[src/rtl/completo_gpio_pkg.sv]
// Shared constants for the completo_gpio AXI4-Lite GPIO peripheral.
package completo_gpio_pkg;

  localparam int unsigned GPIO_W  = 8;
  localparam int unsigned ADDR_W  = 32;
  localparam int unsigned DATA_W  = 32;
  localparam int unsigned SEL_BIT = 2;

  localparam logic REG_DATA = 1'b0;
  localparam logic REG_DIR  = 1'b1;

endpackage

[src/rtl/completo_gpio_pin_bank.sv]
// GPIO pin bank: output/direction registers, input sampling and the effective pin view.
module completo_gpio_pin_bank
  import completo_gpio_pkg::*;
(
  input  logic              clock,
  input  logic              reset,
  input  logic [GPIO_W-1:0] pindata,
  input  logic              wr_en,
  input  logic              wr_sel,
  input  logic [GPIO_W-1:0] wr_data,
  output logic [GPIO_W-1:0] Tx,
  output logic [GPIO_W-1:0] DSE,
  output logic [GPIO_W-1:0] Rx,
  output logic [GPIO_W-1:0] datanw
);

  logic [GPIO_W-1:0] pin_q;

  always_ff @(posedge clock or posedge reset) begin
    if (reset) begin
      Tx    <= '0;
      DSE   <= '0;
      Rx    <= '0;
      pin_q <= '0;
    end else begin
      pin_q <= pindata;
      Rx    <= pindata & ~DSE;
      if (wr_en && (wr_sel == REG_DATA)) Tx  <= wr_data;
      if (wr_en && (wr_sel == REG_DIR))  DSE <= wr_data;
    end
  end

  // Output pins reflect Tx, input pins reflect the sampled pad value.
  always_comb begin
    datanw = (Tx & DSE) | (pin_q & ~DSE);
  end

endmodule

[src/rtl/completo_gpio.sv]
// AXI4-Lite slave front end for the GPIO pin bank: independent AW/W capture,
// write response, and single-beat registered reads.
module completo_gpio
  import completo_gpio_pkg::*;
(
  input  logic              clock,
  input  logic              reset,
  input  logic [ADDR_W-1:0] WAddress,
  input  logic              AWvalid,
  output logic              AWready,
  input  logic [DATA_W-1:0] Wdata,
  input  logic              Wvalid,
  output logic              Wready,
  output logic              Bvalid,
  input  logic              Bready,
  input  logic [ADDR_W-1:0] RAddress,
  input  logic              ARvalid,
  output logic              ARready,
  output logic [DATA_W-1:0] Rdata,
  output logic              Rvalid,
  input  logic              Rready,
  input  logic [GPIO_W-1:0] pindata,
  output logic [GPIO_W-1:0] Tx,
  output logic [GPIO_W-1:0] DSE,
  output logic [GPIO_W-1:0] Rx,
  output logic [GPIO_W-1:0] datanw
);

  logic              aw_cap, w_cap;
  logic              aw_sel_q;
  logic [GPIO_W-1:0] wdata_q;
  logic              bvalid_q, rvalid_q;
  logic [GPIO_W-1:0] rdata_q;
  logic              wr_en;

  // Only the select bit and the low data byte carry meaning.
  logic unused_bits;
  assign unused_bits = ^{WAddress, RAddress, Wdata[DATA_W-1:GPIO_W]};

  assign wr_en   = aw_cap & w_cap;
  assign AWready = ~aw_cap & ~bvalid_q;
  assign Wready  = ~w_cap & ~bvalid_q;
  assign ARready = ~rvalid_q;
  assign Bvalid  = bvalid_q;
  assign Rvalid  = rvalid_q;
  assign Rdata   = {{(DATA_W - GPIO_W){1'b0}}, rdata_q};

  always_ff @(posedge clock or posedge reset) begin
    if (reset) begin
      aw_cap   <= 1'b0;
      w_cap    <= 1'b0;
      aw_sel_q <= 1'b0;
      wdata_q  <= '0;
      bvalid_q <= 1'b0;
      rvalid_q <= 1'b0;
      rdata_q  <= '0;
    end else begin
      if (bvalid_q && Bready) bvalid_q <= 1'b0;

      if (wr_en) begin
        aw_cap   <= 1'b0;
        w_cap    <= 1'b0;
        bvalid_q <= 1'b1;
      end else begin
        if (AWvalid && AWready) begin
          aw_cap   <= 1'b1;
          aw_sel_q <= WAddress[SEL_BIT];
        end
        if (Wvalid && Wready) begin
          w_cap   <= 1'b1;
          wdata_q <= Wdata[GPIO_W-1:0];
        end
      end

      // Sampled before the pin bank updates, so a same-edge write is not visible.
      if (ARvalid && ARready) begin
        rvalid_q <= 1'b1;
        rdata_q  <= (RAddress[SEL_BIT] == REG_DIR) ? DSE : datanw;
      end else if (rvalid_q && Rready) begin
        rvalid_q <= 1'b0;
      end
    end
  end

  completo_gpio_pin_bank u_pin_bank (
    .clock   (clock),
    .reset   (reset),
    .pindata (pindata),
    .wr_en   (wr_en),
    .wr_sel  (aw_sel_q),
    .wr_data (wdata_q),
    .Tx      (Tx),
    .DSE     (DSE),
    .Rx      (Rx),
    .datanw  (datanw)
  );

endmodule

[config.mk]
export PLATFORM = asap7
export DESIGN_NAME = completo_gpio
export DESIGN_NICKNAME = d
export VERILOG_FILES = /design/src/rtl/completo_gpio_pkg.sv /design/src/rtl/completo_gpio_pin_bank.sv /design/src/rtl/completo_gpio.sv
export SDC_FILE = /design/constraint.sdc
export NUM_CORES = 1
export LEC_CHECK = 0
export ABC_AREA = 0
export BUFFER_PORTS_ARGS = -buffer_cell BUFx2_ASAP7_75t_R
export CORE_ASPECT_RATIO = 1.4
export CORE_MARGIN = 0.75
export CORE_UTILIZATION = 40
export CORNER = WC
export DETAILED_ROUTE_END_ITERATION = 7
export GPL_ROUTABILITY_DRIVEN = 0
export GPL_TIMING_DRIVEN = 0
export MAX_ROUTING_LAYER = M5
export PLACE_DENSITY = 0.73
export SYNTH_ARGS = -nofsm -noshare
export SYNTH_HDL_FRONTEND = slang
export SYNTH_HIERARCHICAL = 1
export SYNTH_MINIMUM_KEEP_SIZE = 0
export SYNTH_SLANG_ARGS = --single-unit
[constraint.sdc]
# times in ps, capacitances in fF
create_clock -name clock -period 403 [get_ports clock]
set_input_delay 80.6 -clock clock [delete_from_list [all_inputs] [get_ports clock]]
set_output_delay 80.6 -clock clock [all_outputs]
set_load 1 [all_outputs]
Word-level counts from Yosys, hierarchy flattened
Cells that the tools add are included.
Widths: inputs -> output; s select.
{ "classes": {"muxes": 9, "bitwise": 14, "reduce_logical": 13} }
{ "ops": {"columns": ["op", "n"], "rows": [
  ["$and 8x8->8", 3],
  ["$mux 1", 8],
  ["$mux 8", 1],
  ["$not 8->8", 1],
  ["$or 8x8->8", 1],
  ["$reduce_bool 2->1", 4],
  ["$logic_and 1x1->1", 7],
  ["$not 1->1", 6],
  ["$reduce_and 2->1", 2],
  ["$and 1x1->1", 3]
]} }
{ "word_totals": {"register_bits": 53, "in_bits": 111, "out_inout_bits": 69, "word_cells": 47} }

Depth between registers and ports, before layout
Gate-level depths: netlist of the first run.
{ "depth": {"depth_word": 5, "mapped_depth": 6, "ltp_nobuf": 5} }

Cells and area by module
The synthesis of the first run kept the hierarchy.
{ "modules_own_cells": {"columns": ["module", "instances", "cells_per_inst", "area_per_inst_um2", "seq_area_each_um2"], "rows": [
  ["completo_gpio_pin_bank", 1, 119, 19.333, 12.131],
  ["completo_gpio", 1, 135, 17.365, 7.961]
]} }

Worst setup path before layout of the first run
OpenSTA, ideal clock, no wires.
{ "synth_timing": {"path_kind": "register -> register", "startpoint": "reg w_cap", "endpoint": "reg u_pin_bank.Tx[0]", "setup_ps": 34.5, "arrival_ps": 298.6, "t_required_ps": 368.5, "setup_slack_ps": 69.9, "stages_incl_launch_ff": 5, "n_path_buf": 0, "synth_period_minus_slack_ps": 333.1, "cell_sequence": "DFFASRHQNx1 -> NOR2x1 -> INVx2 -> NOR2x1 -> OA21x2"} }
{ "synth_between": {"elab_chain_len": 2} }
{ "synth_lines": {"columns": ["item", "line_no", "rtl"], "rows": [
  ["start: declaration", "completo_gpio.sv:29", "logic aw_cap, w_cap;"],
  ["start signal: assignment", "completo_gpio.sv:51", "w_cap <= 1'b0;"],
  ["start signal: assignment", "completo_gpio.sv:62", "w_cap <= 1'b0;"],
  ["start signal: assignment", "completo_gpio.sv:70", "w_cap <= 1'b1;"],
  ["$and 1x1->1", "completo_gpio.sv:40", "assign wr_en = aw_cap & w_cap;"],
  ["named net wr_en", "completo_gpio.sv:34", "logic wr_en;"],
  ["$logic_and 1x1->1", "completo_gpio_pin_bank.sv:28", "if (wr_en && (wr_sel == REG_DATA)) Tx <= wr_data;"],
  ["end signal: assignment", "completo_gpio_pin_bank.sv:28", null],
  ["end: declaration", "completo_gpio_pin_bank.sv:11", "output logic [GPIO_W-1:0] Tx,"]
]} }
The timed path passes the listed nets, and every way through them passes these cells.
A chain may end at the register's enable or synchronous reset.

Final worst setup path of the first run
{ "layout_timing": {"startpoint": "reg u_pin_bank.DSE[4]", "endpoint": "out datanw[4]"} }
{ "layout_between": {"elab_chain_len": 3, "elab_cells_between_ends": 4, "cone_classes": "4 x bitwise"} }
{ "layout_lines": {"columns": ["item", "line_no", "rtl"], "rows": [
  ["start: declaration", "completo_gpio_pin_bank.sv:12", "output logic [GPIO_W-1:0] DSE,"],
  ["start signal: assignment", "completo_gpio_pin_bank.sv:29", "if (wr_en && (wr_sel == REG_DIR)) DSE <= wr_data;"],
  ["$not 8->8", "completo_gpio_pin_bank.sv:35", "datanw = (Tx & DSE) | (pin_q & ~DSE);"],
  ["$and 8x8->8", "completo_gpio_pin_bank.sv:35", null],
  ["$or 8x8->8 (*)", "completo_gpio_pin_bank.sv:35", null],
  ["end: declaration", "completo_gpio.sv:26", "output logic [GPIO_W-1:0] datanw"]
]} }
Every way passes the cells marked *; elsewhere a longest branch is shown, timed or not.

==> results of run 1 <==
==> final timing paths <==
kind | slack (ps) | to | depth (start not counted) | from
min reg2reg | 83 | rdata_q[1] | 1 | rdata_q[1]
min | 8 | u_pin_bank/Rx[5] | 2 | reset
max reg2reg | 29 | u_pin_bank/Tx[2] | 4 | w_cap
max | 15 | datanw[4] | 3 | u_pin_bank/DSE[4]
min in group clock | 19 | u_pin_bank/pin_q[7] | 2 | pindata[7]
max in group asynchronous | 279 | wdata_q[2] | 2 | reset
==> flip-flops by register name (all words and copies together), names as in the netlist <==
| name | count |
|---|---|
| rdata_q | 8 |
| u_pin_bank/DSE | 8 |
| u_pin_bank/Rx | 8 |
| u_pin_bank/Tx | 8 |
| u_pin_bank/pin_q | 8 |
| wdata_q | 8 |
| Bvalid | 1 |
| Rvalid | 1 |
| aw_cap | 1 |
| aw_sel_q | 1 |
| w_cap | 1 |
==> per-layer routing <==
metal	global-route usage	vias to the layer above
M5	0.03004	0
M1	-	980
M2	0.1345	1276
M3	0.1420	149
M7	-	-
M6	-	0
M4	0.02670	46
==> logic make-up after synthesis <==
kind of cell | after synthesis | synth area share
buffers and inverters | 86 | 0.1478
other | 3 | 0.003576
DFF | 53 | 0.5475
and+or+nand+nor | 59 | 0.1478
AOI/OAI and AO/OA | 53 | 0.1534
==> layout make-up <==
type	count	share of cell area
Buffer	29	0.05959
Clock buffer	6	0.01460
Clock inverter	1	0.001490
Inverter	57	0.05155
Multi-Input combinational cell	112	0.2259
Sequential cell	53	0.4106
Tap cell	82	0.04887
Tie cell	77	0.06883
Timing Repair Buffer	77	0.1186
==> where the power goes <==
group          internal [mW]  switching, mW
registers              0.181         0.0365
logic                  0.128          0.106
clock network         0.0266         0.0362
total                  0.336          0.179
==> layout by cell type, fill, tap and decap left out, drive strengths merged <==
cell       count
AND2          11
AND3           1
AO21           2
AOI21          8
BUF          112
DFFASRHQN     53
INV           58
NAND2         36
NAND3          1
NOR2           2
OA21          34
OA211          8
OAI21          1
OR3            8
TIEHI         53
TIELO         24
==> per-stage QoR <==
| step | instances | total power, mW | hold slack (ps) |
|---|---|---|---|
| final | 494 | 0.5153 | 7.617 |
| after global routing | 494 | 0.5404 | 2.965 |
| after CTS | 494 | 0.5199 | 6.092 |
| after detailed placement | 479 | 0.4576 | 84.34 |
| after global placement | 478 | 0.4537 | 83.76 |
| after floorplan | 328 | 0.3847 | 61.74 |
==> what timing repair did <==
action                                 4_1_cts  5_1_grt
hold buffers                                 8        0
setup endpoints to repair                    0        0
endpoints found under the hold margin        8        0
==> reports/metrics.sh, run 1 <==
FP.DIEW_UM=9.595
REGISTER_AREA_UM2=20.09
SYNTH_TOP_CELLS_BY_AREA='DFFASRHQNx1_ASAP7_75t_R, OA21x2_ASAP7_75t_R, NAND2x1_ASAP7_75t_R'
TIMING.FINAL.WS_SETUP_PS=15.03
POST_SYNTH_TOP_AREA_SHARE=0.5475
START_UTIL=0.4120
CTS_RESIZED=0
NNETSFINAL=523
PLACE_AREA_UM2=47.56
WORST_PIN_SLEW_PS=279.3
CP_MAX_FO=5
RELSLEWSLACK=0.1272
CHIPHEIGHT_UM=12.83
YS_FF_LATCH=53
CLKLATENCYLATEPIN_PS=84
CRIT_PATH_START_KIND='flip-flop'
ROOT_BUFFER='BUFx4_ASAP7_75t_R'
WORSTPATHREQUIRED_PS=322
DRT-INITIAL-DRC-COUNT=22
RUN_STATUS='finished, final reports clean'
DIODES=0
CRITPATHMAXSTAGEDELAY_PS=127
PATH_CELLS='NAND2x1, OA21x2, BUFx2'
MAXIMUM_RESISTIVE_DROP_ON_VDD_V=0.003425
FILLER_CELL_COUNT=538
PERIOD_SHARE=0.9627
CTS_BUFFERS=5
GR-USAGE-ALL-LAYERS=0.08882
SYNTH.DISTINCT_CELLS=20
M2_WIRE_LENGTH_UM=229
HALF_PERIMETER_WIRE_LENGTH_OF_THE_DETAILED_PLACEMENT_RESULT_UM=532.6
ROUTED_WIRE_LENGTH_PER_INSTANCE_UM=1.314
OVERFLOW=0
TIMING.CRITICAL_PATH.BUF_INV=1
M4_LENGTH_UM=61
CRITPATHTOPFAMILY='flip-flops'
CRIT_ARRIVAL_PS=307
YS_ASYNC_SR_FRACTION=1.000
CRITPATHSLOWESTCELL='DFFASRHQNx1_ASAP7_75t_R'
MULTI_INPUT_AREA_UM2=11.05
POSTSYNTH.TOPFLOPCELL='DFFASRHQNx1_ASAP7_75t_R'
ACHIEVABLE_FREQUENCY_GHz=2.578
SYNTH_WARNINGS=33
DRT_WL_TOTAL_UM=649
SYNTH_TOP_CELLS_BY_COUNT='INVx1_ASAP7_75t_R, DFFASRHQNx1_ASAP7_75t_R, NAND2x1_ASAP7_75t_R, OA21x2_ASAP7_75t_R, BUFx2_ASAP7_75t_R'
PLACEMENT.IO_BUFFERS=68
FIRST_GLOBAL_VIAS=2373
DESIGN.DIE.AREA_UM2=123.1
CLK_PATH_BUF_DEPTH=2
P_LEAK_nW=459.0
CRITICAL_PATH.ENDPOINT_TYPE='primary output'
FINALSETUPVIOLCOUNT=0
GRT_SETUP_UNREPAIRED='no'
PIN_COUNT_OF_THE_BIGGEST_NET_ENTERING_GLOBAL_ROUTING=23
M3ROUTEDLENGTH_UM=321
POST-ROUTE-DRC-COUNT=0
POSTSYNTHCELLCOUNT=254
HOLD_VIOL_FINAL=0
HOLD_PATH_CLASS='primary input to asynchronous set/reset pin'
TOP_LEVEL_PORTS=180
ROUTED.TOP_LAYER='M5'
CAP_VIOL_MAX_COUNT=0
FINAL.MIN_CLOCK_PERIOD_PS=388.0
CTS_HTREE_LEVELS=2
POWERDENSITY_nW_PER_UM2=10530
POST-SYNTH-TOP-COUNT-CELL='INVx1_ASAP7_75t_R'
KIND_OF_CRITICAL_PATH='flip-flop to primary output'
FINAL_CORE_UTILIZATION=0.5494
NETLIST_AREA_UM2=36.70
CLKSLEWWORSTSETUPHOLDPATHS_PS=41
SYNTHESIS.AREA_PER_INSTANCE_UM2=0.1445
POSTLAYOUTCELLAREA_UM2=48.93
ROUTE.ANTENNA.REMAINING_NETS=0
PRE_CTS_WS_PS=31.97
CTS_TREE='built'
FINAL_LAYOUT_SIZE_SUFFIX_GT1_FRAC=0.4126
NETLIST.TOP_CELL.BY_AREA='DFFASRHQNx1_ASAP7_75t_R'
TOTALNEGATIVESETUPSLACK_PS=0
CTS.REPAIR_TIMING.SETUP_BUFFER_COUNT=0
AREA_GROWTH_SYN_TO_LAYOUT_PCT=33.33
PLACEABLECOREAREA_UM2=89.07
YOSYSSEQAREASHARE=0.5475
FLOORPLAN.ROWS=41
REPORT.FINAL.SLEW_VIOL_COUNT=0
CTS_SINKS=53
VIAS_PER_INSTANCE=4.962
DETAILEDROUTE.FIRSTPASSITERATIONCOUNT=2
FINCLKSKEW_PS=4.884
ROUTE.VIAS.TOTAL=2451
GLOBAL_ROUTE_WIRE_LENGTH_BEFORE_REPAIR_UM=1053
No activity file was read; power rests on OpenSTA's default activity.
==> inputs of run 2 (changes only) <==
--- a/config.mk
+++ b/config.mk
@@ -5,7 +5,7 @@
 export SDC_FILE = /design/constraint.sdc
 export NUM_CORES = 1
 export LEC_CHECK = 0
-export ABC_AREA = 0
+export ABC_AREA = 1
 export BUFFER_PORTS_ARGS = -buffer_cell BUFx2_ASAP7_75t_R
 export CORE_ASPECT_RATIO = 1.4
 export CORE_MARGIN = 0.75
@@ -14,8 +14,7 @@
 export DETAILED_ROUTE_END_ITERATION = 7
 export GPL_ROUTABILITY_DRIVEN = 0
 export GPL_TIMING_DRIVEN = 0
-export MAX_ROUTING_LAYER = M5
-export PLACE_DENSITY = 0.73
+export PLACE_DENSITY = 0.7
 export SYNTH_ARGS = -nofsm -noshare
 export SYNTH_HDL_FRONTEND = slang
 export SYNTH_HIERARCHICAL = 1
==> run 2 against run 1 <==
Compared with the run above:
- via count rose by 11%
- critical path type unchanged
- wire length up 11%
- global-route usage shrank 2.3 points
- utilization fell by 2.4 points
- clock power shrank 2%
- register-to-register slack better by 34 ps
- area after synthesis is 18% higher
==> reports/metrics.sh, run 2 <==
CHIPHEIGHT_UM=13.82
YS_ASYNC_SR_FRACTION=1.000
ROUTE.VIAS.TOTAL=2721
POSTSYNTH.TOPFLOPCELL='DFFASRHQNx1_ASAP7_75t_R'
CLK_PATH_BUF_DEPTH=2
SYNTH.DISTINCT_CELLS=20
MAXIMUM_RESISTIVE_DROP_ON_VDD_V=0.002417
FINAL_CORE_UTILIZATION=0.5258
CAP_VIOL_MAX_COUNT=0
CTS_BUFFERS=5
POST_SYNTH_TOP_AREA_SHARE=0.4632
YOSYSSEQAREASHARE=0.4632
RELSLEWSLACK=0.1255
DRT-INITIAL-DRC-COUNT=32
PLACEABLECOREAREA_UM2=106.3
FINAL_LAYOUT_SIZE_SUFFIX_GT1_FRAC=0.3326
CTS_TREE='built'
SYNTH_TOP_CELLS_BY_AREA='DFFASRHQNx1_ASAP7_75t_R, OAI21x1_ASAP7_75t_R, NAND2x1_ASAP7_75t_R'
DRT_WL_TOTAL_UM=718
YS_FF_LATCH=53
TOP_LEVEL_PORTS=180
DIODES=0
GLOBAL_ROUTE_WIRE_LENGTH_BEFORE_REPAIR_UM=1226
POWERDENSITY_nW_PER_UM2=10130
AREA_GROWTH_SYN_TO_LAYOUT_PCT=28.84
TOTALNEGATIVESETUPSLACK_PS=0
CRITPATHSLOWESTCELL='DFFASRHQNx1_ASAP7_75t_R'
DETAILEDROUTE.FIRSTPASSITERATIONCOUNT=2
VIAS_PER_INSTANCE=4.816
FILLER_CELL_COUNT=637
CRIT_PATH_START_KIND='flip-flop'
FINCLKSKEW_PS=5.213
TIMING.CRITICAL_PATH.BUF_INV=2
POST-ROUTE-DRC-COUNT=0
PERIOD_SHARE=0.9669
START_UTIL=0.4081
HALF_PERIMETER_WIRE_LENGTH_OF_THE_DETAILED_PLACEMENT_RESULT_UM=614.7
HOLD_PATH_CLASS='primary input to asynchronous set/reset pin'
RUN_STATUS='finished, final reports clean'
CLKSLEWWORSTSETUPHOLDPATHS_PS=40
REGTOREGSTARTPOINT='w_cap'
ACHIEVABLE_FREQUENCY_GHz=2.566
POST-SYNTH-TOP-COUNT-CELL='INVx1_ASAP7_75t_R'
PATH_CELLS='NAND2x1, INVx1, BUFx2'
FIRST_GLOBAL_VIAS=2763
FLOORPLAN.ROWS=45
HOLD_VIOL_FINAL=0
SYNTH_WARNINGS=33
ROUTE.ANTENNA.REMAINING_NETS=0
CLKLATENCYLATEPIN_PS=84
CTS_SINKS=53
SETUP.WORST_PATH.START='Bvalid'
OVERFLOW=0
PLACEMENT.IO_BUFFERS=68
PIN_COUNT_OF_THE_BIGGEST_NET_ENTERING_GLOBAL_ROUTING=22
CRITICAL_PATH.ENDPOINT_TYPE='primary output'
GRT_SETUP_UNREPAIRED='no'
CTS_HTREE_LEVELS=2
GR-USAGE-ALL-LAYERS=0.06547
ROUTED_WIRE_LENGTH_PER_INSTANCE_UM=1.271
CRIT_ARRIVAL_PS=309
WORSTPATHREQUIRED_PS=322
FINALSETUPVIOLCOUNT=0
POSTSYNTHCELLCOUNT=316
LEADING_CELL_TYPES_IN_THE_LAYOUT_FILL_AND_TAPS_EXCLUDED='BUFx2_ASAP7_75t_R, INVx1_ASAP7_75t_R, DFFASRHQNx1_ASAP7_75t_R, TIEHIx1_ASAP7_75t_R, NAND2x1_ASAP7_75t_R'
SYNTH_TOP_CELLS_BY_COUNT='INVx1_ASAP7_75t_R, DFFASRHQNx1_ASAP7_75t_R, NAND2x1_ASAP7_75t_R, OAI21x1_ASAP7_75t_R, BUFx2_ASAP7_75t_R'
NNETSFINAL=586
CTS_RESIZED=0
LAYOUT_COMMONEST_CELL='BUFx2_ASAP7_75t_R'
P_LEAK_nW=514.6
WORST_PIN_SLEW_PS=279.8
NETLIST_AREA_UM2=43.38
SYNTHESIS.AREA_PER_INSTANCE_UM2=0.1373
DESIGN.DIE.AREA_UM2=142.3
ROOT_BUFFER='BUFx4_ASAP7_75t_R'
CP_MAX_FO=3
CRITPATHTOPFAMILY='flip-flops'
KIND_OF_CRITICAL_PATH='flip-flop to primary output'
FP.DIEW_UM=10.30
NETLIST.TOP_CELL.BY_AREA='DFFASRHQNx1_ASAP7_75t_R'
REPORT.FINAL.SLEW_VIOL_COUNT=0
FINAL.MIN_CLOCK_PERIOD_PS=389.7
CRITPATHMAXSTAGEDELAY_PS=124
==> run 2: cell count changes after synthesis, moves of 3 or more <==
cell,delta
OA211x2_ASAP7_75t_R,-8
NOR2x1_ASAP7_75t_R,+7
NAND2x1_ASAP7_75t_R,+3
OR3x1_ASAP7_75t_R,-8
NAND3x1_ASAP7_75t_R,+16
AOI21x1_ASAP7_75t_R,+8
OAI21x1_ASAP7_75t_R,+35
OA21x2_ASAP7_75t_R,-26
INVx2_ASAP7_75t_R,+12
AND2x2_ASAP7_75t_R,-3
INVx1_ASAP7_75t_R,+15
NAND2x2_ASAP7_75t_R,+5
==> run 2: stage by stage <==
| step | cell area, µm² | hold WS (ps) | total power, mW | instances | worst slack [ps] |
|---|---|---|---|---|---|
| 2_1_floorplan | 46.61 | 61.74 | 0.4387 | 390 | 81.35 |
| 3_3_place_gp | 54.19 | 88.80 | 0.5038 | 548 | 69.78 |
| 3_5_place_dp | 54.47 | 89.29 | 0.5098 | 549 | 65.45 |
| 4_1_cts | 55.89 | 8.446 | 0.5726 | 565 | 10.23 |
| 5_1_grt | 55.89 | 7.493 | 0.5933 | 565 | 1.615 |
| 6_report | 55.89 | 11.24 | 0.5661 | 565 | 13.33 |
==> run 2: worst paths after layout <==
check                                          to  slack [ps]  cells after the start
worst max register to register  u_pin_bank/DSE[2]          64                      6
worst min-delay path             u_pin_bank/Tx[5]          11                      2
worst min register to register             aw_cap          94                      1
worst max-delay path                      AWready          13                      3
max in group asynchronous              wdata_q[1]         277                      2
min in group clock                     wdata_q[5]          17                      3
==> run 2: logic make-up (layout without fill, tap and decap cells) <==
group	count (synthesis)	in the layout	share of synthesized area
buffers and inverters	120	205	0.1775
AND/OR/NAND/NOR	78	78	0.1936
AO/OA/AOI/OAI	62	62	0.1627
flip-flops	53	53	0.4632
other	3	77	0.003025
==> run 2: per-layer routing <==
layer | GRT usage | vias up | wire [µm]
M3 | 0.1483 | 118 | 386
M1 | - | 1142 | -
M2 | 0.1165 | 1411 | 236
M7 | 0 | - | 0
M5 | 0.03006 | 0 | 44
M4 | 0.02204 | 50 | 50
M6 | 0 | 0 | 0
==> run 2: final cells by class <==
class,count,area [µm²],share of cell area
sequential,53,20.09,0.3595
buffer,33,3.572,0.06392
tap,90,2.624,0.04696
clock buffer,7,0.7582,0.01357
tie,77,3.368,0.06027
inverter,87,4.141,0.07409
multi-input combinational,140,15.45,0.2765
timing repair buffer,78,5.876,0.1051
==> run 2: report_power, final <==
group / internal, mW / switching, mW / total (mW)
registers: 0.170 / 0.0304 / 0.200
logic: 0.133 / 0.171 / 0.304
clock network: 0.0261 / 0.0354 / 0.0615
total: 0.329 / 0.237 / 0.566
==> run 2: worst register-to-register path, delay by kind of cell, from the launching register on <==
family / cells / stage delay (ps)
DFF: 1 / 118
buffers and inverters: 3 / 99
and+or+nand+nor: 2 / 73
AOI/OAI and AO/OA: 1 / 22
==> run 2: timing repair <==
item | CTS | global route
hold buffers | 8 | 0
setup buffers | 1 | 0
endpoints found under the hold margin | 8 | 0
setup endpoints to repair | 1 | 0
